==> src/rtl/pf_vf_mux_pkg.sv <==
// Routing-table entry shared by the PF/VF MUX and the FLR port-reset sequencer.
package pf_vf_mux_pkg;
   localparam int RT_PF_WIDTH   = 3;
   localparam int RT_VF_WIDTH   = 11;
   localparam int RT_PORT_WIDTH = 8;

   typedef struct packed {
      logic [RT_PF_WIDTH-1:0]   pf;
      logic [RT_VF_WIDTH-1:0]   vf;
      logic                     vf_active;
      logic [RT_PORT_WIDTH-1:0] pfvf_port;
   } t_pfvf_rtable_entry;
endpackage

==> src/rtl/pf_vf_flr_port_rst.sv <==
// FLR sequencer: maps an FLR to its MUX ports via the routing table, drains, resets, releases, acks.
// Latency accept->ack 4+RST_HOLD_CYCLES (idle ports) or 2 (miss); one FLR in flight, ready low while busy, ack never stalls.
module pf_vf_flr_port_rst #(
   parameter int NUM_PORT           = 4,
   parameter int NUM_RTABLE_ENTRIES = 4,
   parameter int PF_WIDTH           = 3,
   parameter int VF_WIDTH           = 11,
   parameter pf_vf_mux_pkg::t_pfvf_rtable_entry [NUM_RTABLE_ENTRIES-1:0] RTABLE = '0,
   parameter int RST_HOLD_CYCLES    = 64,
   parameter int DRAIN_TIMEOUT      = 1024
) (
   input  logic                clk,
   input  logic                rst_n,
   input  logic                flr_req_valid,
   output logic                flr_req_ready,
   input  logic [PF_WIDTH-1:0] flr_req_pf,
   input  logic [VF_WIDTH-1:0] flr_req_vf,
   input  logic                flr_req_vf_active,
   input  logic [NUM_PORT-1:0] port_idle,
   output logic [NUM_PORT-1:0] port_rst_n,
   output logic                flr_ack_valid,
   output logic [PF_WIDTH-1:0] flr_ack_pf,
   output logic [VF_WIDTH-1:0] flr_ack_vf,
   output logic                flr_ack_vf_active,
   output logic                flr_ack_miss,
   output logic                flr_ack_timeout
);
   localparam int CNT_SPAN = (RST_HOLD_CYCLES > DRAIN_TIMEOUT) ? RST_HOLD_CYCLES : DRAIN_TIMEOUT;
   localparam int CNT_W    = $clog2(CNT_SPAN) + 1;
   localparam logic [CNT_W-1:0] HOLD_LAST  = CNT_W'(RST_HOLD_CYCLES - 1);
   localparam logic [CNT_W-1:0] DRAIN_LAST = CNT_W'(DRAIN_TIMEOUT - 1);

   typedef enum logic [2:0] {
      ST_IDLE, ST_LOOKUP, ST_DRAIN, ST_ASSERT, ST_RELEASE, ST_ACK
   } state_t;

   state_t              state;
   logic [PF_WIDTH-1:0] pf_q;
   logic [VF_WIDTH-1:0] vf_q;
   logic                vf_active_q;
   logic [NUM_PORT-1:0] mask;
   logic [NUM_PORT-1:0] lookup_mask;
   logic [CNT_W-1:0]    cnt;
   logic                timeout_q;
   logic                drain_done;

   // Same table the MUX routes with, so reset scope always equals routing scope.
   always_comb begin
      lookup_mask = '0;
      for (int p = 0; p < NUM_PORT; p++) begin
         for (int e = 0; e < NUM_RTABLE_ENTRIES; e++) begin
            if ((PF_WIDTH'(RTABLE[e].pf) == pf_q) &&
                (!vf_active_q || (RTABLE[e].vf_active && (VF_WIDTH'(RTABLE[e].vf) == vf_q))) &&
                (int'(RTABLE[e].pfvf_port) == p)) begin
               lookup_mask[p] = 1'b1;
            end
         end
      end
   end

   assign drain_done = ((port_idle & mask) == mask);

   always_ff @(posedge clk or negedge rst_n) begin
      if (!rst_n) begin
         state             <= ST_IDLE;
         flr_req_ready     <= 1'b0;
         port_rst_n        <= '0;
         flr_ack_valid     <= 1'b0;
         flr_ack_pf        <= '0;
         flr_ack_vf        <= '0;
         flr_ack_vf_active <= 1'b0;
         flr_ack_miss      <= 1'b0;
         flr_ack_timeout   <= 1'b0;
         pf_q              <= '0;
         vf_q              <= '0;
         vf_active_q       <= 1'b0;
         mask              <= '0;
         cnt               <= '0;
         timeout_q         <= 1'b0;
      end else begin
         flr_ack_valid     <= 1'b0;
         flr_ack_pf        <= '0;
         flr_ack_vf        <= '0;
         flr_ack_vf_active <= 1'b0;
         flr_ack_miss      <= 1'b0;
         flr_ack_timeout   <= 1'b0;
         case (state)
            ST_IDLE: begin
               port_rst_n    <= '1;
               flr_req_ready <= 1'b1;
               if (flr_req_valid && flr_req_ready) begin
                  pf_q          <= flr_req_pf;
                  vf_q          <= flr_req_vf;
                  vf_active_q   <= flr_req_vf_active;
                  flr_req_ready <= 1'b0;
                  state         <= ST_LOOKUP;
               end
            end
            ST_LOOKUP: begin
               mask <= lookup_mask;
               cnt  <= '0;
               if (lookup_mask == '0) begin
                  flr_ack_valid     <= 1'b1;
                  flr_ack_pf        <= pf_q;
                  flr_ack_vf        <= vf_q;
                  flr_ack_vf_active <= vf_active_q;
                  flr_ack_miss      <= 1'b1;
                  state             <= ST_ACK;
               end else begin
                  state <= ST_DRAIN;
               end
            end
            ST_DRAIN: begin
               // Idle wins over timeout when both happen on the last allowed cycle.
               if (drain_done || (cnt == DRAIN_LAST)) begin
                  timeout_q  <= !drain_done;
                  port_rst_n <= ~mask;
                  cnt        <= '0;
                  state      <= ST_ASSERT;
               end else if (cnt != '1) begin
                  cnt <= cnt + 1'b1;
               end
            end
            ST_ASSERT: begin
               if (cnt == HOLD_LAST) begin
                  port_rst_n <= '1;
                  state      <= ST_RELEASE;
               end else if (cnt != '1) begin
                  cnt <= cnt + 1'b1;
               end
            end
            ST_RELEASE: begin
               flr_ack_valid     <= 1'b1;
               flr_ack_pf        <= pf_q;
               flr_ack_vf        <= vf_q;
               flr_ack_vf_active <= vf_active_q;
               flr_ack_timeout   <= timeout_q;
               state             <= ST_ACK;
            end
            ST_ACK: begin
               flr_req_ready <= 1'b1;
               mask          <= '0;
               timeout_q     <= 1'b0;
               state         <= ST_IDLE;
            end
            default: state <= ST_IDLE;
         endcase
      end
   end
endmodule
==> config.mk <==
export PLATFORM = asap7
export DESIGN_NAME = pf_vf_flr_port_rst
export DESIGN_NICKNAME = d
export VERILOG_FILES = /design/src/rtl/pf_vf_mux_pkg.sv /design/src/rtl/pf_vf_flr_port_rst.sv
export SDC_FILE = /design/constraint.sdc
export NUM_CORES = 1
export LEC_CHECK = 0
export ABC_AREA = 1
export BUFFER_PORTS_ARGS = -buffer_cell BUFx2_ASAP7_75t_R
export CORE_UTILIZATION = 50
export CORNER = WC
export DETAILED_ROUTE_END_ITERATION = 8
export PLACE_DENSITY_LB_ADDON = 0.3
export SYNTH_ARGS = -nofsm -noshare
export SYNTH_HDL_FRONTEND = slang
export SYNTH_SLANG_ARGS = --single-unit
export TNS_END_PERCENT = 50
==> constraint.sdc <==
# times in ps, capacitances in fF
create_clock -name clk -period 547 [get_ports clk]
set_input_delay 54.7 -clock clk [delete_from_list [all_inputs] [get_ports clk]]
set_output_delay 54.7 -clock clk [all_outputs]
set_load 0.5 [all_outputs]
Word-level counts from Yosys, hierarchy flattened
Cells that the tools add are included.

storage, ports and cells
  register bits = 57
  latch bits = 0
  RAM bits = 0
  bits in read-only memories = 0
  input bits = 22
  output and inout port bits = 23
  word-level logic and storage cells = 77
  memories = 0

operators by class
  add/sub/neg operators = 1
  multipliers = 0
  divide/modulo/power cells = 0
  magnitude comparators = 0
  equal/unequal tests = 13
  shifts and indexed selects = 0
  mux-type cells = 28
  bitwise operators = 2
  reduce and logical (&&, ||, !) cells = 18

operator list
  cell                                                                      number
  11-bit two-way mux                                                        4
  11-bit case mux with 3 select lines                                       1
  11-bit case mux with 2 select lines                                       1
  3-bit two-way mux                                                         5
  3-bit case mux with 5 select lines                                        1
  4-bit case mux with 3 select lines                                        1
  11-bit by 1-bit adder with 11-bit output (second input constant)          1
  11-bit by 10-bit equality test with 1-bit output (second input constant)  1
  11-bit by 6-bit equality test with 1-bit output (second input constant)   1
  11-bit != test (second input constant)                                    1
  4-bit two-way mux                                                         2
  2-bit != test (second input constant)                                     4
  1-bit case mux with 2 select lines                                        4
  4-bit case mux with 2 select lines                                        1
  1-bit two-way mux                                                         7
  3-bit by 2-bit equality test with 1-bit output (second input constant)    2
  3-bit equality test (second input constant)                               2
  3-bit zero test                                                           2
  3-bit case mux with 2 select lines                                        1
  2-bit AND reduction                                                       3
  3-bit AND reduction                                                       2
  2-bit nonzero test                                                        3
  3-bit nonzero test                                                        2
  4-bit AND                                                                 1
  7 further kinds                                                           9

Longest topological paths before layout
Gate-level depths: netlist of run 1.

  depth in word-level cells = 6
  depth in mapped cells = 8
  gate-level depth less buffers = 8

Worst setup path after synthesis of run 1
No wires, ideal clock.

  path type = reg-to-reg
  from = register cnt[0]
  to = register cnt[10]
  library setup time = 41.3 ps
  arrival time = 367.5 ps
  data required time = 505.7 ps
  setup slack = 138.3 ps
  stages on the path, launching flop included = 7
  path buffers = 0
  period minus slack after synthesis = 408.7 ps
  cells stage by stage = DFFASRHQNx1 NOR2x2 NAND2x2 NOR3x2 OAI21x1 INVx3 OAI22x1

between the ends
  word-level cells in the longest chain between the ends = 4
  elaborated cells on any way between the ends = 11
  those cells by class = add/sub: 1; eq/ne: 4; mux: 4; reduce/logical: 2

RTL lines
  element                                                           RTL line                                                                         RTL
  start: declaration                                                pf_vf_flr_port_rst.sv:43                                                         logic [CNT_W-1:0] cnt;
  start signal: assignment                                          pf_vf_flr_port_rst.sv:121                                                        cnt <= cnt + 1'b1;
  start signal: assignment                                          pf_vf_flr_port_rst.sv:129                                                        cnt <= cnt + 1'b1;
  11-bit by 1-bit adder with 11-bit output (tied with other cells)  pf_vf_flr_port_rst.sv:121, pf_vf_flr_port_rst.sv:129
  11-bit two-way mux / 1-bit logical OR (equally long branches)     pf_vf_flr_port_rst.sv:120, pf_vf_flr_port_rst.sv:128, pf_vf_flr_port_rst.sv:115
  11-bit two-way mux, on equally long branches                      pf_vf_flr_port_rst.sv:125, pf_vf_flr_port_rst.sv:115
  11-bit case mux with 3 select lines                               pf_vf_flr_port_rst.sv:87                                                         case (state)

Parallel ways exist; a longest one is shown, timed or not. The select of a mux whose other input is x is not followed.
A chain may end at the register's enable or synchronous reset.

Final worst setup path of run 1
  from = register cnt[0]
  to = register cnt[5]

The elaborated chain is that of the path after synthesis.

==> results of run 1 <==
==> sequential cells by signal, indices dropped and copies added (netlist names), 2 cells and up <==
register	flops
flr_ack_vf	11
vf_q	11
flr_ack_pf	3
state	3
cnt	11
port_rst_n	2
pf_q	3
==> worst max-delay path, stage by stage (launching register included) <==
cell and delay [ps]:
DFFASRHQNx1_ASAP7_75t_R 137, NOR2x2_ASAP7_75t_R 47, NAND2x2_ASAP7_75t_R 49, NOR3x2_ASAP7_75t_R 35, OAI21x1_ASAP7_75t_R 87, OAI21x1_ASAP7_75t_R 41
OAI21x1_ASAP7_75t_R 24
==> routing by layer <==
metal | global-route usage, % | vias up
M1 | - | 983
M2 | 14.09 | 1318
M3 | 15.17 | 104
M4 | 2.524 | 27
M5 | 1.725 | 0
M6 | 0 | 0
M7 | 0 | -
==> stage by stage <==
stage	total power, mW	utilization (%)
6_report	0.2983	65.38
5_1_grt	0.3121	65.38
4_1_cts	0.2994	64.38
3_5_place_dp	0.2536	61.51
3_3_place_gp	0.2519	61.51
2_1_floorplan	0.2318	-
==> cells in the mapped netlist, drive strengths merged <==
library cell / number
AND2: 4
AND3: 6
AND4: 2
AO21: 21
AOI21: 11
BUF: 8
DFFASRHQN: 52
INV: 47
NAND2: 22
NAND3: 3
NOR2: 46
NOR3: 3
OA21: 2
OAI21: 25
OAI22: 4
TIEHI: 1
==> cell type report <==
class | count | area [µm²]
inverters | 47 | 2.100
clock inverters | 2 | 0.4082
flip-flops and latches | 52 | 19.71
repair buffers | 69 | 5.059
fillers | 383 | 25.03
multi-input cells | 149 | 15.35
tie cells | 52 | 2.274
clock buffers | 6 | 0.5686
well taps | 62 | 1.808
==> logic make-up (layout without fill, tap and decap cells) <==
logic type,Yosys count,in the layout,share of synthesized area [%]
flip-flops,52,52,52.06
other,1,52,0.1155
AO/OA/AOI/OAI,63,63,18.02
buffers and inverters,55,124,7.278
AND/OR/NAND/NOR,86,86,22.53
==> timing repair <==
item                                   CTS  global route
hold buffers                            15            10
resized for setup                        0             0
endpoints found under the hold margin   15            11
==> final timing paths <==
check	slack [ps]	endpoint	from	depth (start not counted)
max in group asynchronous	372	vf_q[1]	rst_n	3
worst max-delay path	95	cnt[5]	cnt[0]	6
worst max register to register	95	cnt[5]	cnt[0]	6
worst min register to register	77	flr_ack_pf[0]	pf_q[0]	1
worst min-delay path	7	vf_q[10]	flr_req_vf[10]	3
min in group asynchronous	22	cnt[0]	rst_n	2
==> report_power, final <==
| group | internal (mW) | total [mW] | switching, mW |
|---|---|---|---|
| registers | 0.112 | 0.133 | 0.0210 |
| logic | 0.0520 | 0.121 | 0.0683 |
| clock network | 0.0156 | 0.0451 | 0.0295 |
==> flow_summary.rst, run 1 <==
.. list-table::
   :header-rows: 1

   * - Metric
     - Value
   * - Via density per instance
     - roughly 5.5
   * - Synth top area share
     - a little over half
   * - VDD IR-drop max
     - around 2.5 mV
   * - Avg Cell Area, Syn
     - 0.1473 µm²
   * - Count of maximum capacitance violations
     - 0
   * - Gp weighted congestion
     - 0.5376
   * - Ratio of final minimum period to clock period
     - between 80% and 90%
   * - Leakage power of the design
     - 432.5 nW
   * - Unique masters post-synth
     - 23
   * - Critical Path End Type
     - register
   * - Hpwl dp
     - 449.9 µm
   * - Share of final-layout standard cells stronger than drive strength 1
     - 24.67%
   * - Global Route Usage Sum
     - 6.904%
   * - Routed len/inst
     - 1.378 µm
   * - Number of port buffers
     - 41
   * - Ant. Diodes
     - 0
   * - Most frequent standard cell in the layout excluding fill and tap cells
     - BUFx2_ASAP7_75t_R
   * - Proportion of synthesized chip area in sequential cells
     - between 50 and 60%
   * - Routed wire length on M3
     - 315 µm
   * - GRT overflow
     - 0
   * - Total die area
     - about 110 µm²
   * - Placed instance count
     - 406
   * - CTS clk-pin slew, worst paths
     - 76 ps
   * - Setup-failing EPs final
     - 0
   * - Fin worst setup slack
     - 95.16 ps
   * - TritonCTS Buffers
     - 5
   * - Router iterations before antenna repair
     - 3
   * - Clock insertion delay at the later pin of the skew report
     - roughly 89 ps
   * - Number of global-route vias before repair
     - 2378
   * - Clock tree buffer depth
     - 2
   * - Root cell of the clock tree
     - BUFx2_ASAP7_75t_R
   * - Amount of wire on M4 after detailed routing
     - approximately 54 µm
   * - Launching element type of the critical path
     - register
   * - Horizontal die dimension
     - 10.70 µm
   * - Slew Limit Fails
     - 0
   * - Peak fanout along the critical path
     - 8
   * - Number of nets still failing antenna checks after routing
     - 0
   * - Via count
     - 2432
   * - RSZ-0062 raised after global routing
     - false
   * - Starting Density
     - between 50% and 60%
   * - Sum Neg Setup Slack
     - 0 ps
   * - Nets
     - 398
   * - Max Fclk
     - 2213 MHz
   * - Category of the most critical setup path
     - reg -> reg
   * - Number of buffers added for setup after CTS
     - 0
   * - Main area contributors after synthesis
     - DFFASRHQNx1_ASAP7_75t_R 52%, NOR2x1_ASAP7_75t_R 9.7%, OAI21x1_ASAP7_75t_R 7.7%
   * - Clock tree from TritonCTS
     - built
   * - Synthesis-to-finish area growth
     - 24.88%
   * - Drc violations
     - 0
   * - Number of standard cells in the layout, taps in and fillers out
     - 439
   * - Most frequent cells in the layout
     - 72 x BUFx2_ASAP7_75t_R, 52 x DFFASRHQNx1_ASAP7_75t_R, 52 x TIEHIx1_ASAP7_75t_R
   * - Leading area contributor after synthesis
     - DFFASRHQNx1_ASAP7_75t_R
   * - Data required time at the worst endpoint
     - 607 ps
   * - Number of DRC markers after the initial detailed-route iteration
     - 49
   * - Largest net degree at the start of global routing
     - 38
   * - Headroom to the max-slew limit
     - 24.77%
   * - Post-synthesis instance area
     - 37.86 µm²
   * - H-Tree Level Count
     - 2
   * - Power per cell area
     - 6309 nW/µm²
   * - Num rows
     - 31
   * - Number of placed I/O pins
     - 45
   * - Synthesis Warnings
     - 1
   * - Min-Delay Path Class
     - in -> reg
   * - Top routing layer in use
     - M5
   * - First-pass GRT wire length
     - 1024 µm
   * - Post-route design area
     - 47.28 µm²
   * - Worst-case clock skew
     - 10.38 ps
   * - Die Ht
     - 10.70 µm
   * - Post-synthesis register bit count
     - 52
   * - Worst setup slack after placement
     - 102.1 ps
   * - Outcome
     - complete, no violations
   * - Total core area
     - 72.32 µm²
   * - Final critical delay including setup and external delays
     - 451.8 ps
   * - Worst EP arrival
     - around 500 ps
   * - Standard cell area after detailed placement
     - 44.48 µm²
   * - Number of cells produced by synthesis
     - 257
   * - Clock Sinks
     - 52
   * - Tightest Pin Transition
     - around 240 ps
   * - M2 layer wirelength in the final routing
     - ~210 µm
   * - Routed Wire Length
     - 605 µm
   * - Worst Hold Slack
     - just over 7 ps
   * - Hold Vio Cnt, Final
     - 0
Power figures use the tool's default switching activity.
==> run 2: changes to the inputs <==
Clock period 547 ps to 367 ps, I/O delays scaled along.
==> run 2 against run 1 <==
Effect of this change: the flow now finishes with violations (negative setup slack); power increased by 54%; sequential power increased by 46%; hold slack improved by 4.9 ps; combinational power increased by 72%; critical endpoint is now cnt[2]; largest power group is now combinational cells.
==> flow_summary.rst, run 2 (synthesis results as in run 1) <==
.. list-table::
   :header-rows: 1

   * - Metric
     - Value
   * - Gp weighted congestion
     - 0.5369
   * - Slew Limit Fails
     - 0
   * - Number of global-route vias before repair
     - 2707
   * - Total chip power
     - ~0.46 mW
   * - Total core area
     - a little over 70 µm²
   * - TritonCTS Buffers
     - 5
   * - Critical Path End Type
     - register
   * - Routed Wire Length
     - 679 µm
   * - Peak fanout along the critical path
     - 4
   * - Number of port buffers
     - 41
   * - Final design utilization
     - 71.49%
   * - Violations in the final reports
     - negative setup slack
   * - First-pass GRT wire length
     - 1146 µm
   * - Largest net degree at the start of global routing
     - 37
   * - Clk network pwr share
     - 12.6%
   * - Setup slack on the worst flop-to-flop path
     - -4 ps
   * - Source of the worst register-to-register timing path
     - cnt[4]
   * - Setup-failing EPs final
     - 2
   * - Count of maximum capacitance violations
     - 0
   * - Outcome
     - finished with violations
   * - Number of nets still failing antenna checks after routing
     - 0
   * - Cell with the most instances on the worst path
     - OAI21x1_ASAP7_75t_R
   * - Die Ht
     - approximately 11 µm
   * - Synthesis-to-finish area growth
     - 36.54%
   * - Hold Vio Cnt, Final
     - 0
   * - CP cell instances
     - NOR2x1 -> NAND2x2 -> NOR2x2 -> NAND2x1 -> AND2x2 -> OAI21x1 -> OAI21x1
   * - Num rows
     - 31
   * - Hpwl dp
     - 506.7 µm
   * - Reg-to-reg endpoint
     - cnt[2]
   * - Ant. Diodes
     - 0
   * - Tightest Pin Transition
     - about 120 ps
   * - CTS clk-pin slew, worst paths
     - 73 ps
   * - Worst EP arrival
     - 429 ps
   * - Timing startpoint of the critical path
     - cnt[4]
   * - Total die area
     - 114.5 µm²
   * - Via density per instance
     - 5.453
   * - Family with the most delay on the worst path
     - simple AND/OR/NAND/NOR gates
   * - Horizontal die dimension
     - ~11 µm
   * - Leakage power of the design
     - roughly 540 nW
   * - Routed len/inst
     - 1.397 µm
   * - Combinational group share of total power
     - 45.3%
   * - Internal power
     - 0.2748 mW
   * - Sw Pwr
     - about 0.18 mW
   * - Crit path to
     - cnt[2]
   * - Drc violations
     - 0
   * - Global Route Usage Sum
     - 7.818%
   * - Via count
     - 2650
   * - Launching element type of the critical path
     - register
   * - Max stage delay cell, worst path
     - DFFASRHQNx1_ASAP7_75t_R
   * - Number of placed I/O pins
     - between 40 and 50
   * - Number of DRC markers after the initial detailed-route iteration
     - 33
   * - Fill cells
     - 352
   * - Clock Sinks
     - 52
   * - Critical path buffer and inverter count
     - 0
   * - Root cell of the clock tree
     - BUFx2_ASAP7_75t_R
   * - Min-Delay Path Class
     - in -> reg
   * - Category of the most critical setup path
     - reg -> reg
   * - Clock tree from TritonCTS
     - built
   * - Final critical delay including setup and external delays
     - 370.5 ps
   * - Ratio of final minimum period to clock period
     - 101.0%
   * - Sum Neg Setup Slack
     - -6.886 ps
   * - VDD IR-drop max
     - 3.441 mV
   * - Data required time at the worst endpoint
     - 426 ps
   * - Starting Density
     - 52.36%
   * - Most frequent cells in the layout
     - 107 x BUFx2_ASAP7_75t_R, 52 x DFFASRHQNx1_ASAP7_75t_R, 52 x TIEHIx1_ASAP7_75t_R
   * - Maximum cell stage delay along the critical path
     - 107 ps
   * - Max Fclk
     - 2699 MHz
   * - Share of final-layout standard cells stronger than drive strength 1
     - between 30% and 40%
   * - H-Tree Level Count
     - 2
   * - Headroom to the max-slew limit
     - 62.42%
   * - Router iterations before antenna repair
     - 2
   * - Clock insertion delay at the later pin of the skew report
     - 89 ps
   * - Power per cell area
     - 8901 nW/µm²
   * - Sequential share of power
     - 42.1%
   * - Fin worst setup slack
     - -3.531 ps
   * - Largest registers
     - cnt (11), flr_ack_vf (11), vf_q (11)
   * - RSZ-0062 raised after global routing
     - true
   * - Most frequent standard cell in the layout excluding fill and tap cells
     - BUFx2_ASAP7_75t_R
   * - Clock tree buffer depth
     - 2
   * - Sw Share
     - between 40% and 50%
   * - Worst-case clock skew
     - 12.18 ps
   * - Number of gates on the worst path with buffers counted
     - 7
   * - GRT overflow
     - 0
   * - Nets
     - 445
   * - Worst r2r path cells
     - 7
==> run 2: repair_timing <==
item,CTS,global route
hold endpoints to repair,31,1
pin swaps,7,13
setup buffers,3,6
gates resized for setup,10,10
setup endpoints to repair,16,31
hold buffers,33,1
==> run 2: worst min path at each step <==
stage | from | end | cells after the start
final | flr_req_valid | state[2] | 4
after global routing | flr_req_valid | state[1] | 4
after CTS | port_idle[0] | timeout_q | 4
after detailed placement | rst_n | flr_ack_vf[10] | 1
after global placement | rst_n | flr_ack_vf[1] | 1
after floorplan | rst_n | cnt[0] | 0
==> run 2: cell type report <==
cell class	count	area (µm²)	share of cell area (%)
inverter	47	2.187	4.230
timing repair buffer	116	9.113	17.63
tap	62	1.808	3.497
clock inverter	2	0.1895	0.3666
multi-input combinational	149	15.98	30.91
tie	52	2.274	4.399
sequential	52	19.71	38.13
clock buffer	6	0.4374	0.8460
==> run 2: power groups by stage <==
stage / combinational, mW / sequential (mW) / clock, mW
finish: 0.208 / 0.194 / 0.0581
global route: 0.221 / 0.196 / 0.0620
CTS: 0.203 / 0.195 / 0.0588
detailed placement: 0.197 / 0.198 / 0
global placement: 0.193 / 0.197 / 0
floorplan: 0.147 / 0.198 / 0
==> run 2: layer usage <==
layer	vias up	GRT usage, %	routed length, µm	part of all wire, %
M6	0	0	0	0
M3	104	17.91	375	55
M4	29	2.524	46	6.8
M5	0	2.063	24	3.5
M2	1442	15.26	233	34
M1	1075	-	-	-
M7	-	0	0	0
==> run 2: tightest hold or removal path, stage by stage <==
cell	delay (ps)
BUFx2_ASAP7_75t_R	25
AO21x1_ASAP7_75t_R	38
NAND2x2_ASAP7_75t_R	23
AOI21x1_ASAP7_75t_R	14
==> run 2: through the flow <==
stage / area (µm²) / worst slack [ps] / hold slack [ps] / instances
after floorplan: 40.10 / -40.16 / 8.452 / 308
after global placement: 47.08 / -0.07583 / 58.86 / 435
after detailed placement: 47.08 / -4.517 / 59.35 / 435
after CTS: 50.69 / -9.593 / 11.72 / 479
after global routing: 51.70 / -17.71 / 7.902 / 486
final: 51.70 / -3.531 / 12.02 / 486
==> run 3: changes to the inputs <==
Settings changed: CELL_PAD_IN_SITES_DETAIL_PLACEMENT set to 0, CELL_PAD_IN_SITES_GLOBAL_PLACEMENT set to 1, CORE_UTILIZATION 50 to 42, TNS_END_PERCENT 50 to 30.
==> run 3 against run 2 <==
Effect of this change: the flow still finishes with violations (negative setup slack); utilization shrank 12 points; fmax shrank 1.2%; flip-flop and latch count is the same; register-to-register slack lost 4 ps; first-iteration DRC count is the same; sequential power is essentially flat; sequential share of layout area grew 0.28 points; die area grew 15%; critical path depth grew 1; final cell count grew 0.41%; clock power grew 15%; non-clock buffer count shrank 4; critical path type unchanged.
==> flow_summary.rst, run 3 (synthesis results as in run 1) <==
.. list-table::
   :header-rows: 1

   * - Metric
     - Value
   * - Gp weighted congestion
     - 0.4908
   * - Standard cell area after detailed placement
     - 47.41 µm²
   * - Global Route Usage Sum
     - 6.559%
   * - Post-route design area
     - approximately 51 µm²
   * - Fill cells
     - slightly below 500
   * - TritonCTS Buffers
     - 5
   * - Data required time at the worst endpoint
     - 429 ps
   * - Root cell of the clock tree
     - BUFx2_ASAP7_75t_R
   * - Max Fclk
     - around 2700 MHz
   * - Final design utilization
     - roughly three fifths
   * - Horizontal die dimension
     - 11.49 µm
   * - Number of nets still failing antenna checks after routing
     - 0
   * - Power per cell area
     - 9136 nW/µm²
   * - Peak fanout along the critical path
     - 8
   * - Largest registers
     - cnt (11), flr_ack_vf (11), vf_q (11)
   * - Combinational group share of total power
     - 44.5%
   * - Number of placed I/O pins
     - 45
   * - Tightest Pin Transition
     - between 100 and 150 ps
   * - Internal power
     - 0.2782 mW
   * - Via density per instance
     - 5.516
   * - Headroom to the max-slew limit
     - 60.01%
   * - VDD IR-drop max
     - approximately 3.9 mV
   * - Clk network pwr share
     - 14.3%
   * - Clock Sinks
     - 52
   * - Critical Path End Type
     - register
   * - Clock insertion delay at the later pin of the skew report
     - 95 ps
   * - Outcome
     - finished with violations
   * - Hpwl dp
     - just under 500 µm
   * - Starting Density
     - a little over two fifths
   * - Sequential share of power
     - 41.3%
   * - Final critical delay including setup and external delays
     - 375.0 ps
   * - Nets
     - 441
   * - Family with the most delay on the worst path
     - flip-flops
   * - CP cell instances
     - NOR2x2 -> NAND2x2 -> BUFx6f -> NOR3x2 -> OAI21x1 -> BUFx6f -> INVx4 -> OAI22x1
   * - Critical path buffer and inverter count
     - 3
   * - Largest net degree at the start of global routing
     - 35
   * - Die Ht
     - 11.49 µm
   * - RSZ-0062 raised after global routing
     - true
   * - Hold Vio Cnt, Final
     - 0
   * - Routed Wire Length
     - 693 µm
   * - Sw Pwr
     - 0.1901 mW
   * - Number of port buffers
     - 41
   * - GRT overflow
     - 0
   * - CTS clk-pin slew, worst paths
     - 88 ps
   * - H-Tree Level Count
     - 2
   * - Cell with the most instances on the worst path
     - BUFx6f_ASAP7_75t_R
   * - Router iterations before antenna repair
     - 3
   * - Number of DRC markers after the initial detailed-route iteration
     - 33
   * - Number of global-route vias before repair
     - roughly 2600
   * - Count of maximum capacitance violations
     - 0
   * - Most frequent standard cell in the layout excluding fill and tap cells
     - BUFx2_ASAP7_75t_R
   * - Setup slack on the worst flop-to-flop path
     - -8 ps
   * - Setup-failing EPs final
     - 12
   * - Sw Share
     - 40.55%
   * - Ant. Diodes
     - 0
   * - Total chip power
     - roughly 0.47 mW
   * - Ratio of final minimum period to clock period
     - 102.2%
   * - Launching element type of the critical path
     - register
   * - Drc violations
     - 0
   * - Worst EP arrival
     - around 440 ps
   * - Clock tree from TritonCTS
     - built
   * - Maximum cell stage delay along the critical path
     - 121 ps
   * - Num rows
     - 34
   * - Most frequent cells in the layout
     - 104 x BUFx2_ASAP7_75t_R, 52 x DFFASRHQNx1_ASAP7_75t_R, 52 x TIEHIx1_ASAP7_75t_R
   * - Violations in the final reports
     - negative setup slack
   * - Leakage power of the design
     - 537.9 nW
   * - Min-Delay Path Class
     - in -> reg
   * - Share of final-layout standard cells stronger than drive strength 1
     - between 30% and 40%
   * - Fin worst setup slack
     - -7.966 ps
   * - Synthesis-to-finish area growth
     - 35.54%
   * - Clock tree buffer depth
     - 2
   * - Via count
     - ~2700
   * - Worst-case clock skew
     - 12.40 ps
   * - Category of the most critical setup path
     - reg -> reg
   * - Routed len/inst
     - 1.420 µm
   * - Max stage delay cell, worst path
     - DFFASRHQNx1_ASAP7_75t_R
   * - First-pass GRT wire length
     - 1140 µm
   * - Total core area
     - 86.75 µm²
   * - Total die area
     - 132.1 µm²
   * - Slew Limit Fails
     - 0
==> run 3: cell count changes in the layout (fill, tap and decap cells not counted), sizes merged <==
cell	previous run	this run
BUF	122	117
INV	49	50
==> run 3: layout make-up <==
cell class                 count  area (µm²)  area share, %
tie                           52       2.274          4.432
clock buffer                   5      0.3645         0.7102
multi-input combinational    149       15.54          30.28
tap                           68       1.983          3.864
clock inverter                 3      0.3791         0.7386
inverter                      47       2.129          4.148
timing repair buffer         112       8.938          17.41
sequential                    52       19.71          38.41
==> run 3: path summary, 6_finish.rpt <==
path	cells after the start	end	from
max in group asynchronous	5	flr_ack_pf[2]	rst_n
setup reg to reg	8	cnt[10]	cnt[0]
min in group asynchronous	5	cnt[2]	rst_n
setup / recovery	8	cnt[10]	cnt[0]
hold reg to reg	1	flr_ack_vf_active	vf_active_q
hold / removal	4	vf_q[8]	flr_req_vf[8]
==> run 3: worst register-to-register path, delay by kind of cell, from the launching register on <==
kind                   cells  stage delay [ps]
AND/OR/NAND/NOR            3               80
buffers and inverters      3               93
AO/OA/AOI/OAI              2               46
flip-flops                 1              121
==> run 3: repair_timing <==
action,CTS,global route
hold endpoints to repair,33,7
pin swaps,6,3
resized for setup,4,10
setup buffers,1,1
setup endpoints to repair,13,34
cloned,0,1
hold buffers,33,1
==> run 3: power by group through the flow <==
stage	Clock [mW]	Combinational [mW]	Sequential, mW
2_1_floorplan	0	0.147	0.198
3_3_place_gp	0	0.198	0.196
3_5_place_dp	0	0.199	0.197
4_1_cts	0.0679	0.205	0.194
5_1_grt	0.0706	0.222	0.196
6_report	0.0669	0.209	0.193
==> run 3: stage by stage <==
step,hold WS [ps],setup WS [ps],std cells,TNS [ps]
global placement,65.41,-0.9925,443,-2.536
detailed placement,66.30,-3.009,443,-9.926
global route,0.8700,-22.81,488,-247.8
floorplan,8.452,-40.16,308,-565.0
finish,5.699,-7.966,488,-36.05
CTS,3.653,-8.275,485,-48.44
==> run 3: per-layer routing <==
metal | GRT usage (%) | vias to the layer above | wire length, µm
M5 | 2.177 | 0 | 30
M7 | 0 | - | 0
M1 | - | 1068 | -
M4 | 1.683 | 29 | 42
M2 | 13.74 | 1497 | 255
M3 | 14.30 | 98 | 364
M6 | 0 | 0 | 0
